### src/rtl/memory_arbiter.sv
`default_nettype none
// ============================================================================
// Module      : memory_arbiter
// Description : Shares one synchronous-read memory (1-cycle read latency,
//               enable-gated) among PORTS read requesters. One grant per
//               cycle; the response strobe returns to the winner exactly one
//               cycle after its grant, and read data passes straight through
//               from the memory.
//
//               Optional build macro:
//                 MEMORY_ARBITER_FIXED_PRIORITY_EN
//                   defined   : fixed priority, port 0 highest (no pointer)
//                   undefined : round-robin (default)
//
// Ports       : clk, rst      clock, asynchronous active-high reset
//               req_stb_i     per-port request valid, held until acked
//               req_adr_i     flattened addresses, port i at [i*AW +: AW]
//               req_ack_o     one-hot combinational grant
//               rsp_stb_o     one-hot registered response valid
//               rsp_dat_o     read data, valid while any rsp_stb_o bit is set
//               mem_en_o      memory read enable
//               mem_adr_o     memory address
//               mem_dat_i     memory read data
// Revision    : 1.0 - initial release
// ============================================================================
module memory_arbiter #(
    parameter int WIDTH = 8,
    parameter int DEPTH = 4096,
    parameter int PORTS = 4
) (
    input  logic                              clk,
    input  logic                              rst,
    input  logic [PORTS-1:0]                  req_stb_i,
    input  logic [PORTS*$clog2(DEPTH)-1:0]    req_adr_i,
    output logic [PORTS-1:0]                  req_ack_o,
    output logic [PORTS-1:0]                  rsp_stb_o,
    output logic [WIDTH-1:0]                  rsp_dat_o,
    output logic                              mem_en_o,
    output logic [$clog2(DEPTH)-1:0]          mem_adr_o,
    input  logic [WIDTH-1:0]                  mem_dat_i
);

    localparam int AW = $clog2(DEPTH);
    localparam int IW = $clog2(PORTS);
    // One extra bit so base+offset can exceed PORTS before wrapping.
    localparam logic [IW:0] c_PORTS = (IW+1)'(PORTS);

    logic [IW-1:0]    w_base;
    logic [IW:0]      w_idx;
    logic             w_found;
    logic [IW-1:0]    w_win;
    logic             w_grant;
    logic [PORTS-1:0] w_ack;
    logic [AW-1:0]    w_adr;
    logic [PORTS-1:0] rsp_stb_q;

`ifdef MEMORY_ARBITER_FIXED_PRIORITY_EN
    // Scan always starts at port 0.
    assign w_base = '0;
`else
    localparam logic [IW-1:0] c_LAST = IW'(PORTS-1);

    logic [IW-1:0] ptr_q;
    logic [IW-1:0] ptr_d;

    assign w_base = ptr_q;

    // Next base is the port after the winner, wrapping at PORTS-1 rather
    // than at 2**IW-1 so non-power-of-two port counts have no dead slot.
    always_comb begin
        ptr_d = ptr_q;
        if (w_grant) begin
            ptr_d = (w_win == c_LAST) ? '0 : w_win + 1'b1;
        end
    end
`endif

    // Walk offsets from farthest to nearest so the nearest requester to the
    // base overwrites any earlier candidate.
    always_comb begin
        w_found = 1'b0;
        w_win   = '0;
        w_idx   = '0;
        for (int k = PORTS-1; k >= 0; k--) begin
            w_idx = {1'b0, w_base} + (IW+1)'(k);
            if (w_idx >= c_PORTS) begin
                w_idx = w_idx - c_PORTS;
            end
            for (int i = 0; i < PORTS; i++) begin
                if ((w_idx == (IW+1)'(i)) && req_stb_i[i]) begin
                    w_found = 1'b1;
                    w_win   = IW'(i);
                end
            end
        end
    end

    // No grant may leave the block while reset is held.
    assign w_grant = w_found & ~rst;

    always_comb begin
        w_ack = '0;
        w_adr = '0;
        for (int i = 0; i < PORTS; i++) begin
            if (w_grant && (w_win == IW'(i))) begin
                w_ack[i] = 1'b1;
                w_adr    = req_adr_i[i*AW +: AW];
            end
        end
    end

    always_ff @(posedge clk or posedge rst) begin
        if (rst) begin
            rsp_stb_q <= '0;
`ifndef MEMORY_ARBITER_FIXED_PRIORITY_EN
            ptr_q     <= '0;
`endif
        end else begin
            rsp_stb_q <= w_ack;
`ifndef MEMORY_ARBITER_FIXED_PRIORITY_EN
            ptr_q     <= ptr_d;
`endif
        end
    end

    assign req_ack_o = w_ack;
    assign mem_en_o  = w_grant;
    assign mem_adr_o = w_adr;
    assign rsp_stb_o = rsp_stb_q;
    // Memory registers its own output, so data lines up with rsp_stb_q.
    assign rsp_dat_o = mem_dat_i;

endmodule

`default_nettype wire

### config.mk
export PLATFORM = ihp-sg13g2
export DESIGN_NAME = memory_arbiter
export DESIGN_NICKNAME = d
export VERILOG_FILES = /design/src/rtl/memory_arbiter.sv
export SDC_FILE = /design/constraint.sdc
export NUM_CORES = 1
export LEC_CHECK = 0
export BUFFER_PORTS_ARGS = -buffer_cell sg13g2_buf_2
export CORE_MARGIN = 17
export CORE_UTILIZATION = 41
export DETAILED_ROUTE_END_ITERATION = 7
export PLACE_DENSITY = 0.93
export SLEW_MARGIN = 25
export SYNTH_ARGS = -nofsm -noshare
export SYNTH_HDL_FRONTEND = slang
export SYNTH_SLANG_ARGS = --single-unit
### constraint.sdc
create_clock -name clk -period 1.3 [get_ports clk]
set_input_delay 0 -clock clk [delete_from_list [all_inputs] [get_ports clk]]
set_output_delay 0 -clock clk [all_outputs]
set_load 0.01 [all_outputs]
# After elaboration in Yosys (flattened, before gate mapping)

Index checks and enable logic that the tools add are counted.

$add $sub $neg: 8
Mux-type cells: 44
Equal/unequal tests: 15
Reduce and logical (&&, ||, !) cells: 25
Bitwise logic cells: 2
Order comparisons: 4

Operators by type and width:

| kind                                                                                | count |
|---|---|
| 12-bit two-way mux                                                                  | 4 |
| 2-bit two-way mux                                                                   | 15 |
| 3-bit by 2-bit equality test with 1-bit output, second input constant               | 8 |
| 1-bit two-way mux                                                                   | 21 |
| 1-bit logical AND                                                                   | 20 |
| 3-bit by 1-bit equality test with 1-bit output, second input constant               | 4 |
| 3-bit logical NOT                                                                   | 4 |
| 3-bit two-way mux                                                                   | 4 |
| 3-bit greater-or-equal comparator, second input constant                            | 3 |
| 3-bit subtractor, second input constant                                             | 3 |
| 2-bit by 2-bit adder with 3-bit output, second input constant                       | 2 |
| 2-bit equality test, second input constant                                          | 2 |
| 2-bit by 1-bit adder with 3-bit output, second input constant                       | 1 |
| 2-bit by 3-bit greater-or-equal comparator with 1-bit output, second input constant | 1 |
| 2-bit by 3-bit subtractor with 3-bit output, second input constant                  | 1 |
| 2-bit by 1-bit adder with 2-bit output, second input constant                       | 1 |
| 2-bit by 1-bit equality test with 1-bit output, second input constant               | 1 |
| 2-bit logical NOT                                                                   | 1 |
| 1-bit AND                                                                           | 1 |
| 1-bit inverter                                                                      | 1 |

Output and inout port bits: 29
Input bits: 62
Register bits after elaboration: 6
Logic and storage cells: 100

# Logic depth before layout (Yosys ltp)

Gate-level depths: netlist of the first run.

Word-level depth: 27
Gate-level depth with buffers: 8
Depth with buffers taken out: 6

# Worst setup path before layout of the first run

No wires, ideal clock.

Path kind: flip-flop to flip-flop
Start: register ptr_q[1]
End: register rsp_stb_q[2], in the netlist rsp_stb_o[2]
Arrival time: 0.946 ns
Data required time: 1.128 ns
Buffers on the path: 1
Stages on the path, launching flop included: 7
Period minus slack after synthesis: 1.118 ns
Path slack: 0.182 ns
Setup time: 0.172 ns
Path through: dfrbpq_1 > nand2_1 > o21ai_1 > a221oi_1 > buf_2 > nand2b_1 > nor3_1

Longest elaborated chain between the ends: 24
Elaborated cells on any way between the ends: 82
Classes of those cells: add/sub (7); order compare (4); eq/ne (13); mux (36); bitwise (1); reduce/logical (21)

RTL lines:

| what                                                                  | line   | source |
|---|---|---|
| from (decl)                                                           | 63     | `logic [IW-1:0] ptr_q;` |
| from (signal assigned)                                                | 121    | `ptr_q <= ptr_d;` |
| 2-bit by 2-bit adder with 3-bit output                                | 85     | `w_idx = {1'b0, w_base} + (IW+1)'(k);` |
| 3-bit subtractor or 3-bit greater-or-equal comparator (tied branches) | 87, 86 |  |
| 3-bit two-way mux                                                     | 86     | `if (w_idx >= c_PORTS) begin` |
| 3-bit logical NOT                                                     | 90     | `if ((w_idx == (IW+1)'(i)) && req_stb_i[i]) begin` |
| 1-bit logical AND                                                     | 90     |  |
| 1-bit two-way mux (16 in series)                                      | 90     |  |
| 1-bit AND                                                             | 99     | `assign w_grant = w_found & ~rst;` |
| 1-bit logical AND (*)                                                 | 105    | `if (w_grant && (w_win == IW'(i))) begin` |
| 1-bit two-way mux (*)                                                 | 105    |  |
| named net req_ack_o[2]                                                | 35     | `output logic [PORTS-1:0] req_ack_o,` |
| to (signal assigned)                                                  | 119    | `rsp_stb_q <= w_ack;` |
| to (decl)                                                             | 55     | `logic [PORTS-1:0] rsp_stb_q;` |

Mark *: on every way through the listed nets, which the timed path passes. The rest lies on a longest branch.
A chain may end at the register's enable or synchronous reset.

# Worst setup path after layout of the first run

Start: register ptr_q[1]
End: output port mem_adr_o[4]

Longest elaborated chain between the ends: 27
Elaborated cells on any way between the ends: 91
Classes of those cells: add/sub (7); order compare (4); eq/ne (15); mux (39); bitwise (1); reduce/logical (25)

RTL lines:

| what                                                                  | line   | source |
|---|---|---|
| 2-bit by 2-bit adder with 3-bit output                                | 85     |  |
| 3-bit subtractor or 3-bit greater-or-equal comparator (tied branches) | 87, 86 |  |
| 3-bit two-way mux                                                     | 86     |  |
| 3-bit logical NOT                                                     | 90     |  |
| 1-bit logical AND                                                     | 90     |  |
| 1-bit two-way mux (16 in series)                                      | 90     |  |
| 1-bit AND                                                             | 99     |  |
| 1-bit logical AND                                                     | 105    |  |
| 12-bit two-way mux (3 in series)                                      | 105    |  |
| 12-bit two-way mux (*)                                                | 105    |  |
| to (decl)                                                             | 39     | `output logic [$clog2(DEPTH)-1:0] mem_adr_o,` |

Mark *: on every way between the ends. The rest lies on a longest branch, timed or not.

==> summary.md, run 1 <==
| Metric | Value |
|---|---|
| # port buffers | 74 |
| Max Clk Rate | 774 MHz |
| First-pass GRT wire length | 7800 microns |
| Max Cap Viol | 0 |
| Metal4 Wirelength | 301 microns |
| Commonest non-fill, non-tap cell in the layout | buf_2 |
| Final period utilization | 99.3% |
| Crit path DAT | 1290 ps |
| Rows | 16 |
| Nets | 294 |
| Slew Limit Fails | 0 |
| Vias post-DR | 1270 |
| CP delay by family, top | buffers and inverters |
| Final hold viol count | 0 |
| Slew headroom | 91.8% |
| Taps Inserted | 0 |
| Clock slew at the register clock pins of the worst setup and hold paths | 40 ps |
| Mapped Nets | 205 |
| DP HPWL | 4280 microns |
| Hold WS | 0.00825 ps |
| Final worst slack | 8.57 ps |
| Yosys reg bits | 6 |
| Core area | 3740 sq um |
| Post-DR wirelength/cell | 23.4 microns |
| Crit path capture | mem_adr_o[4] |
| Yosys warns | 1 |
| Die ar. | 9330 sq um |
| Die height | 96.6 microns |
| Tot GR Track Use | 7.60% |
| CTS Buf Count | 3 |
| Worst reg2reg setup slack | 180 ps |
| DRC errors left | 0 |
| Netlist cell types | 25 |
| Setup WS pre-CTS | -29.1 ps |
| Seq/Total Area, Yosys | 18.3% |
| Crit-path most repeated cell | buf_1 |
| Ys flop type | dfrbpq_1 |
| CTS Root Buffer Type | buf_2 |
| Final min period | 1290 ps |
| Startpoint Class | register |
| Hold Path Cell Cnt | 0 |
| Footprint of the multi-input gates | 1050 sq um |
| Worst EP required | 1300 ps |
| Ports | 91 |
| Wl on Metal2 | 2980 microns |
| TritonCTS clock tree | built |
| DIE WIDTH | 96.6 microns |
| HP Class | primary input to primary output |
| Most frequent cells in the layout | buf_2, inv_1, buf_1 |
| Max H-tree Level | 1 |
| Clock Skew | 6.95 ps |
| Worst skew pair latency | 150 ps |
| CP cell instances | nand2_2, buf_1, nor2_1, a221oi_1, buf_1, nand2b_1, buf_1, o21ai_1, buf_2 |
| WL Metal3 | 2100 microns |
| Leakage Power | 95.4 nW |
| R2R cell count | 8 |
| Top Layer Used | Metal4 |
| Crit Path Class | register to primary output |
| Worst r2r src | ptr_q[1] |
| Stages on the worst setup path | 9 |
| Status | completed |
| Worst setup startpoint | ptr_q[1] |
| Initial antenna violation count | 0 |
| DRT Pass-1 Iters | 4 |
| Worst Setup End Kind | primary output |
| Max-fanout violation count | 0 |
| Routed Antenna Nets | 0 |
| Total clock sinks | 6 |
| WP buf/inv | 4 |
| Layout cell share with drive strength beyond 1 | 43.0% |
| Pin count of the biggest net entering global routing | 9 |
| Max Fanout on Critical Path | 7 |
| Initial DRC Count | 155 |
| RSZ-0062 raised after global routing | yes |
| CP max-delay cell | dfrbpq_2 |
| DRT Wirelength | 5380 microns |
| FF-to-FF End | rsp_stb_o[0] |
| Vias/cell | 5.52 |
| Worst vdd ir | 4.49 mV |
| Total gr overflow | 0 |
| GP Congestion | 0.565 |
| Worst-margin pin slew | 206 ps |
| Netlist Area Pre-Place | 1610 sq um |
| Fin Setup TNS | 0 ps |
| Hold Buf Count CTS | 0 |
| Vias in the first global route | 1185 |
| # setup viols final | 0 |
| FF/Latch Area | 298 sq um |
| Cell Pwr Density | 425 nW/um^2 |
| Fillers | 207 |
| Antenna cell count | 0 |
| Post-Syn Instances | 143 |
| Syn Area/Cell | 11.2 sq um |
| Clk buf depth | 2 |
| Worst path max stage delay | 230 ps |
| Area grow syn2layout | 54.4% |
| Initial core utilization | 42.9% |
-- area by class of cell --
type / instances / area share, %
multi-input cells: 96 / 42.1
repair buffers: 103 / 39.8
flip-flops and latches: 6 / 12.0
inverters: 22 / 4.97
clock buffers: 3 / 1.10
-- Yosys cell counts (2+ instances only) --
master / number / area, sq um
and4_1: 7 / 102
dfrbpq_1: 6 / 294
nor2_1: 2 / 14.5
and2_1: 7 / 63.5
buf_1: 10 / 72.6
nand2_1: 15 / 109
a221oi_1: 3 / 43.5
o21ai_1: 11 / 99.8
buf_4: 2 / 29.0
a22oi_1: 5 / 54.2
nor3_1: 8 / 72.6
nor2b_1: 2 / 18.1
buf_2: 7 / 63.5
nor4_1: 13 / 142
a21oi_1: 2 / 18.1
nand2b_1: 3 / 27.2
inv_1: 21 / 114
or4_1: 7 / 102
mux2_1: 6 / 109
-- through the flow --
step,util (%),cells,instance area [sq um],power (mW)
4_1_cts,62.3,225,2330,0.941
3_5_place_dp,60.8,219,2280,0.837
3_3_place_gp,60.8,219,2280,0.830
6_report,66.3,230,2480,1.06
2_1_floorplan,-,143,1610,0.629
5_1_grt,66.3,230,2480,1.12
-- cell families (layout without fill, tap and decap cells) --
logic type / count (synthesis) / count (layout) / share of synthesized area [%]
compound gates: 21 / 21 / 13.4
simple gates: 69 / 69 / 43.7
mux: 6 / 6 / 6.77
flops: 6 / 6 / 18.3
buf+inv: 41 / 128 / 17.8
-- worst register-to-register path, delay by kind of cell, from the launching register on --
family / cells / stage delay, ps
compound gates: 1 / 70
simple gates: 4 / 350
flops: 1 / 230
buf+inv: 3 / 330
-- state kept, by name, summed over array words and instances (netlist names) --
register,count
ptr_q,2
rsp_stb_o,4
-- timing repair --
action	4_1_cts	5_1_grt
pin swaps	2	8
gates resized for setup	3	18
endpoints found under the hold margin	0	0
setup buffers	3	5
setup endpoints to repair	14	12
-- worst min path at each step --
stage | startpoint | endpoint
2_1_floorplan | mem_dat_i[0] | rsp_dat_o[0]
3_3_place_gp | mem_dat_i[5] | rsp_dat_o[5]
3_5_place_dp | mem_dat_i[5] | rsp_dat_o[5]
4_1_cts | mem_dat_i[5] | rsp_dat_o[5]
5_1_grt | mem_dat_i[7] | rsp_dat_o[7]
6_report | mem_dat_i[0] | rsp_dat_o[0]
-- report_power, final --
part / switching, mW / internal [mW] / total [mW]
registers: 0.0185 / 0.297 / 0.315
clock network: 0.0440 / 0.0453 / 0.0894
logic: 0.305 / 0.345 / 0.650
-- per-layer routing --
layer | up-vias | GRT usage, %
Metal2 | 534 | 21.9
Metal1 | 675 | -
Metal3 | 61 | 10.1
Metal4 | 0 | 0
Metal5 | - | 0
Note: power is estimated with default switching activity, not from simulation.
==> run 2, diff against run 1 <==
--- a/config.mk
+++ b/config.mk
@@ -7,9 +7,9 @@
 export LEC_CHECK = 0
 export BUFFER_PORTS_ARGS = -buffer_cell sg13g2_buf_2
 export CORE_MARGIN = 17
-export CORE_UTILIZATION = 41
+export CORE_UTILIZATION = 37
 export DETAILED_ROUTE_END_ITERATION = 7
-export PLACE_DENSITY = 0.93
+export PLACE_DENSITY = 0.89
 export SLEW_MARGIN = 25
 export SYNTH_ARGS = -nofsm -noshare
 export SYNTH_HDL_FRONTEND = slang
==> constraint.sdc (replaced) <==
create_clock -name clk -period 1 [get_ports clk]
set_input_delay 0 -clock clk [delete_from_list [all_inputs] [get_ports clk]]
set_output_delay 0 -clock clk [all_outputs]
set_load 0.01 [all_outputs]
==> summary.md, run 2 (synthesized netlist as in run 1, its figures left out) <==
| Metric | Value |
|---|---|
| Status | finished, violations left |
| Failing checks | setup timing |
| Max H-tree Level | 1 (unchanged) |
| DP HPWL | 4540 microns (+6.1%) |
| HP Class | primary input to primary output |
| CP cell instances | nand2_2, a221oi_1, nor2_2, buf_1, and4_1, or4_1, buf_2 |
| Final min period | 1260 ps |
| Ports | 91 (unchanged) |
| Worst Setup End Kind | primary output |
| DRT Wirelength | 5590 microns (+3.8%) |
| Initial core utilization | 40.7% (-2.2 points) |
| Antenna cell count | 0 (unchanged) |
| Total gr overflow | 0 (unchanged) |
| Metal4 Wirelength | 200 microns (-34%) |
| Slew headroom | 91.3% (-0.47 points) |
| Startpoint Class | register |
| Worst vdd ir | 9.04 mV (+100%) |
| Layout cell share with drive strength beyond 1 | 47.3% (+4.3 points) |
| Internal power | 934 uW (+36%) |
| Routed Antenna Nets | 0 (unchanged) |
| CTS Buf Count | 3 (unchanged) |
| Area grow syn2layout | 64.1% |
| Worst EP required | 1000 ps (-300 ps) |
| Rows | 16 (unchanged) |
| CP max-delay cell | dfrbpq_2 |
| Tot GR Track Use | 7.37% (-0.23 points) |
| DIE WIDTH | 99.9 microns (+3.4%) |
| Max Fanout on Critical Path | 6 (-1) |
| Max Clk Rate | 796 MHz |
| Leakage Power | 99.4 nW (+4.2%) |
| Metal4 layer usage reported by global route | 0.250% (+0.25 points) |
| CTS Root Buffer Type | buf_2 |
| Core area | 3950 sq um (+5.4%) |
| Fin Setup TNS | -3400 ps (-3400 ps) |
| Largest register FFs | 4 (unchanged) |
| Clock slew at the register clock pins of the worst setup and hold paths | 40 ps (about the same) |
| Pin count of the biggest net entering global routing | 9 (unchanged) |
| Placed Cells | 230 (+5.0%) |
| RSZ-0062 raised after global routing | yes |
| Stages on the worst setup path | 7 (-2) |
| Final period utilization | 126% |
| Vias post-DR | 1330 (+4.7%) |
| PnR Total Power | 1.43 mW (+35%) |
| Post-DR wirelength/cell | 23.2 microns (-0.91%) |
| GR peak layer | Metal2 |
| Crit Path Class | register to primary output |
| Metal3 global-route usage | 10.5% (+0.39 points) |
| Nets | 304 (+3.4%) |
| Die height | 99.9 microns (+3.4%) |
| Max-fanout violation count | 0 (unchanged) |
| # setup viols final | 19 (+19) |
| Crit path DAT | 1260 ps (-30 ps) |
| Logic pwr share | 62.7% (+1.1 points) |
| Initial DRC Count | 102 (-34%) |
| DRC errors left | 0 (unchanged) |
| TritonCTS clock tree | built |
| Worst path max stage delay | 220 ps (about the same) |
| Total clock sinks | 6 (unchanged) |
| # port buffers | 74 (unchanged) |
| Sw Pwr | 492 uW (+34%) |
| Wl on Metal2 | 3140 microns (+5.4%) |
| Fillers | 224 (+8.2%) |
| Worst-margin pin slew | 218 ps (+11.7 ps) |
| Worst skew pair latency | 150 ps (about the same) |
| R2R cell count | 7 (-1) |
| Clock power frac | 9.0% (+0.5 points) |
| Hold WS | 0.00786 ps (-0.000398 ps) |
| WL Metal3 | 2230 microns (+6.4%) |
| Hold Path Cell Cnt | 0 (unchanged) |
| GP Congestion | 0.575 (+1.7%) |
| Vias in the first global route | 1336 (+13%) |
| Sw Ratio | 34.5% (-0.33 points) |
| Die ar. | 9980 sq um (+6.9%) |
| First-pass GRT wire length | 8150 microns (+4.5%) |
| Final hold viol count | 0 (unchanged) |
| Initial antenna violation count | 0 (unchanged) |
| Cell Pwr Density | 541 nW/um^2 (+27%) |
| Non-filler cells, final | 241 (+4.8%) |
| CP delay by family, top | simple AND/OR/NAND/NOR gates |
| DRT Pass-1 Iters | 4 (unchanged) |
| Flop pwr share | 28.3% (-1.6 points) |
| Hold Buf Count CTS | 0 (unchanged) |
| Vias/cell | 5.52 (about the same) |
| Most frequent cells in the layout | buf_2, inv_1, buf_1 |
| Commonest non-fill, non-tap cell in the layout | buf_2 |
| Clock Skew | 2.84 ps (-4.12 ps) |
| Max Cap Viol | 0 (unchanged) |
| Metal2 usage | 19.9% (-2.0 points) |
| Taps Inserted | 0 (unchanged) |
| Slew Limit Fails | 0 (unchanged) |
| Final worst slack | -256 ps (-264 ps) |
| Clk buf depth | 2 (unchanged) |
| WP buf/inv | 2 (-2) |
run 2: changes by cell type in the layout (fill, tap and decap cells not counted), moves of 2 or more:
| cell | delta |
|---|---|
| nor2_2 | +2 |
| buf_8 | +2 |
| nor2_1 | -2 |
| buf_2 | +10 |
run 2: path summary, 6_finish.rpt:
check                               end          from  slack (ps)
max                        mem_adr_o[2]      ptr_q[1]        -260
min                        rsp_dat_o[6]  mem_dat_i[6]       0.008
max reg2reg                rsp_stb_o[0]      ptr_q[1]         -90
min reg2reg                    ptr_q[0]      ptr_q[0]         460
max in group asynchronous      ptr_q[0]           rst         700
min in group asynchronous  rsp_stb_o[2]           rst         280
run 2: worst reg2reg max path, stage delays in order, from the launching register on:
cell and delay (ps):
dfrbpq_2 220, nand2_2 60, a221oi_1 220, nor2_2 150
buf_8 110, buf_2 70, nor2_2 60, buf_1 80
run 2: metal layers:
metal | part of all wire (%) | vias up
Metal3 | 40 | 40
Metal4 | 3.6 | 2
Metal1 | - | 695
Metal2 | 56 | 593
Metal5 | 0.18 | -
run 2: timing repair:
item,CTS,global route
pin swaps,1,12
gates resized for setup,3,15
setup buffers,3,4
gates cloned,0,0
setup endpoints to repair,17,20
run 2: stage by stage:
stage / setup slack (ps) / instance area (sq um) / util (%)
after CTS: -206 / 2500 / 63.4
after global routing: -338 / 2640 / 66.8
after floorplan: -16.9 / 1620 / -
after detailed placement: -37.8 / 2430 / 61.7
final: -256 / 2640 / 66.8
after global placement: -33.2 / 2430 / 61.7
run 2: layout make-up:
class | instances | area [sq um] | area share (%)
clock buffers | 4 | 34.5 | 1.31
inverters | 22 | 122 | 4.61
multi-input cells | 96 | 1070 | 40.7
flip-flops and latches | 6 | 296 | 11.2
repair buffers | 113 | 1110 | 42.2
run 2: power by group through the flow:
stage / Clock [mW] / Sequential, mW / Combinational, mW
global placement: 0 / 0.406 / 0.756
finish: 0.128 / 0.404 / 0.895
global route: 0.141 / 0.408 / 0.962
CTS: 0.132 / 0.404 / 0.787
floorplan: 0 / 0.412 / 0.416
detailed placement: 0 / 0.408 / 0.767
==> run 3, diff against run 2 <==
--- a/config.mk
+++ b/config.mk
@@ -9,7 +9,7 @@
 export CORE_MARGIN = 17
 export CORE_UTILIZATION = 37
 export DETAILED_ROUTE_END_ITERATION = 7
-export PLACE_DENSITY = 0.89
+export PLACE_DENSITY = 0.78
 export SLEW_MARGIN = 25
 export SYNTH_ARGS = -nofsm -noshare
 export SYNTH_HDL_FRONTEND = slang
==> summary.md, run 3 (synthesized netlist as in run 1, its figures left out) <==
| Metric | Value |
|---|---|
| Hold endpoint | rsp_dat_o[2] |
| Commonest non-fill, non-tap cell in the layout | buf_2 |
| Initial DRC Count | 152 (+49%) |
| Failing checks | setup timing |
| Worst path max stage delay | 220 ps (about the same) |
| GR peak layer | Metal2 |
| # setup viols final | 19 (unchanged) |
| CP delay by family, top | simple AND/OR/NAND/NOR gates |
| Total gr overflow | 0 (unchanged) |
| Ports | 91 (unchanged) |
| R2R cell count | 9 (+2) |
| CTS Root Buffer Type | buf_2 |
| CP max-delay cell | dfrbpq_2 |
| Hold path start | mem_dat_i[2] |
| Antenna cell count | 0 (unchanged) |
| Post-DR wirelength/cell | 25.3 microns (+9.1%) |
| Max-fanout violation count | 0 (unchanged) |
| Clk buf depth | 2 (unchanged) |
| Die ar. | 9980 sq um (unchanged) |
| Area grow syn2layout | 65.6% |
| Initial antenna violation count | 0 (unchanged) |
| Startpoint Class | register |
| DP HPWL | 4800 microns (+5.7%) |
| Vias in the first global route | 1299 (-2.8%) |
| Slew Limit Fails | 0 (unchanged) |
| First-pass GRT wire length | 8740 microns (+7.2%) |
| Total clock sinks | 6 (unchanged) |
| DRC errors left | 0 (unchanged) |
| Die height | 99.9 microns (unchanged) |
| Vias/cell | 5.93 (+7.4%) |
| Worst reg2reg setup slack | -170 ps (-80 ps) |
| Metal4 layer usage reported by global route | 0.300% (+0.050 points) |
| Final min period | 1280 ps (+24.3 ps) |
| Rows | 16 (unchanged) |
| Clock slew at the register clock pins of the worst setup and hold paths | 40 ps (about the same) |
| Metal3 global-route usage | 9.73% (-0.79 points) |
| Cell Pwr Density | 552 nW/um^2 (+2.0%) |
| Core area | 3950 sq um (unchanged) |
| RSZ-0062 raised after global routing | yes |
| Pin count of the biggest net entering global routing | 9 (unchanged) |
| Crit Path Class | register to primary output |
| Initial core utilization | 40.7% (unchanged) |
| GP Congestion | 0.571 (-0.76%) |
| Max H-tree Level | 1 (unchanged) |
| Crit-path most repeated cell | buf_2 |
| Hold Path Cell Cnt | 0 (unchanged) |
| Slew headroom | 91.1% (-0.24 points) |
| Metal2 usage | 23.7% (+3.8 points) |
| Taps Inserted | 0 (unchanged) |
| Max Cap Viol | 0 (unchanged) |
| CP cell instances | nand2_2, o21ai_1, a221oi_1, buf_4, buf_2, nor4_1, or4_1, buf_2 |
| CTS Buf Count | 3 (unchanged) |
| Fin Setup TNS | -3530 ps (-128 ps) |
| Worst vdd ir | 10.3 mV (+14%) |
| DRT Wirelength | 6020 microns (+7.8%) |
| FF-to-FF End | ptr_q[0] |
| Max Fanout on Critical Path | 8 (+2) |
| Final hold viol count | 0 (unchanged) |
| DRT Pass-1 Iters | 4 (unchanged) |
| Worst Setup End Kind | primary output |
| Most frequent cells in the layout | buf_2, inv_1, buf_1 |
| Fillers | 217 (-3.1%) |
| WP buf/inv | 3 (+1) |
| DIE WIDTH | 99.9 microns (unchanged) |
| Tot GR Track Use | 7.97% (+0.61 points) |
| Final worst slack | -280 ps (-24.3 ps) |
| Nets | 301 (-0.99%) |
| Max Clk Rate | 781 MHz (-1.9%) |
| TritonCTS clock tree | built |
| Status | finished, violations left |
| Vias post-DR | 1411 (+6.1%) |
| Crit path DAT | 1280 ps (+20 ps) |
| Worst skew pair latency | 140 ps (about the same) |
| Routed Antenna Nets | 0 (unchanged) |
| Largest register FFs | 4 (unchanged) |
| Clock Skew | 1.92 ps (-0.920 ps) |
| PnR Total Power | 1.47 mW (+2.9%) |
| Leakage Power | 101 nW (+1.7%) |
| HP Class | primary input to primary output |
| Layout cell share with drive strength beyond 1 | 45.8% (-1.5 points) |
| Worst EP required | 1000 ps (about the same) |
| Worst r2r src | ptr_q[1] |
| Final period utilization | 128% (+2.4 points) |
| # port buffers | 74 (unchanged) |
| Worst-margin pin slew | 223 ps (+5.93 ps) |
## run 3: timing repair
item | 4_1_cts | 5_1_grt
setup buffers | 4 | 3
pin swaps | 3 | 2
gates cloned | 0 | 0
resized for setup | 6 | 13
setup endpoints to repair | 18 | 20
hold buffers | 0 | 0
## run 3: worst max-delay path by stage
stage / start / to / slack [ps] / cells past startpoint
floorplan: ptr_q[1] / rsp_stb_o[2] / -20 / 6
global placement: ptr_q[1] / mem_adr_o[11] / -20 / 8
detailed placement: ptr_q[1] / mem_adr_o[11] / -80 / 8
CTS: ptr_q[1] / mem_adr_o[0] / -210 / 8
global route: ptr_q[1] / mem_adr_o[11] / -380 / 8
finish: ptr_q[1] / mem_adr_o[11] / -280 / 8
## run 3: where the power goes
group	total, mW	internal (mW)	switching [mW]
clock network	0.126	0.0701	0.0555
registers	0.407	0.386	0.0210
logic	0.936	0.512	0.423
total	1.47	0.968	0.500
## run 3: layer usage
layer / wire [microns] / part of all wire (%) / up-vias
Metal5: 0 / 0 / -
Metal4: 507 / 8.4 / 0
Metal2: 3430 / 57 / 617
Metal3: 2090 / 35 / 102
Metal1: - / - / 692
## run 3: layout make-up
| class | instances | area (sq um) | area share [%] |
|---|---|---|---|
| Sequential cell | 6 | 298 | 11.2 |
| Inverter | 22 | 122 | 4.57 |
| Clock buffer | 4 | 34.5 | 1.30 |
| Timing Repair Buffer | 110 | 1140 | 42.8 |
| Multi-Input combinational cell | 96 | 1070 | 40.1 |
## run 3: through the flow
step / setup WS, ps / instances / instance area (sq um) / utilization, % / hold WS [ps]
final: -280 / 238 / 2660 / 67.4 / 0.00825
after global routing: -384 / 238 / 2660 / 67.4 / 0.0671
after CTS: -210 / 235 / 2540 / 64.3 / 0.0401
after detailed placement: -81.4 / 227 / 2410 / 61.0 / 0.0401
after global placement: -19.5 / 227 / 2410 / 61.0 / 0.0401
after floorplan: -16.9 / 143 / 1620 / - / 66.9
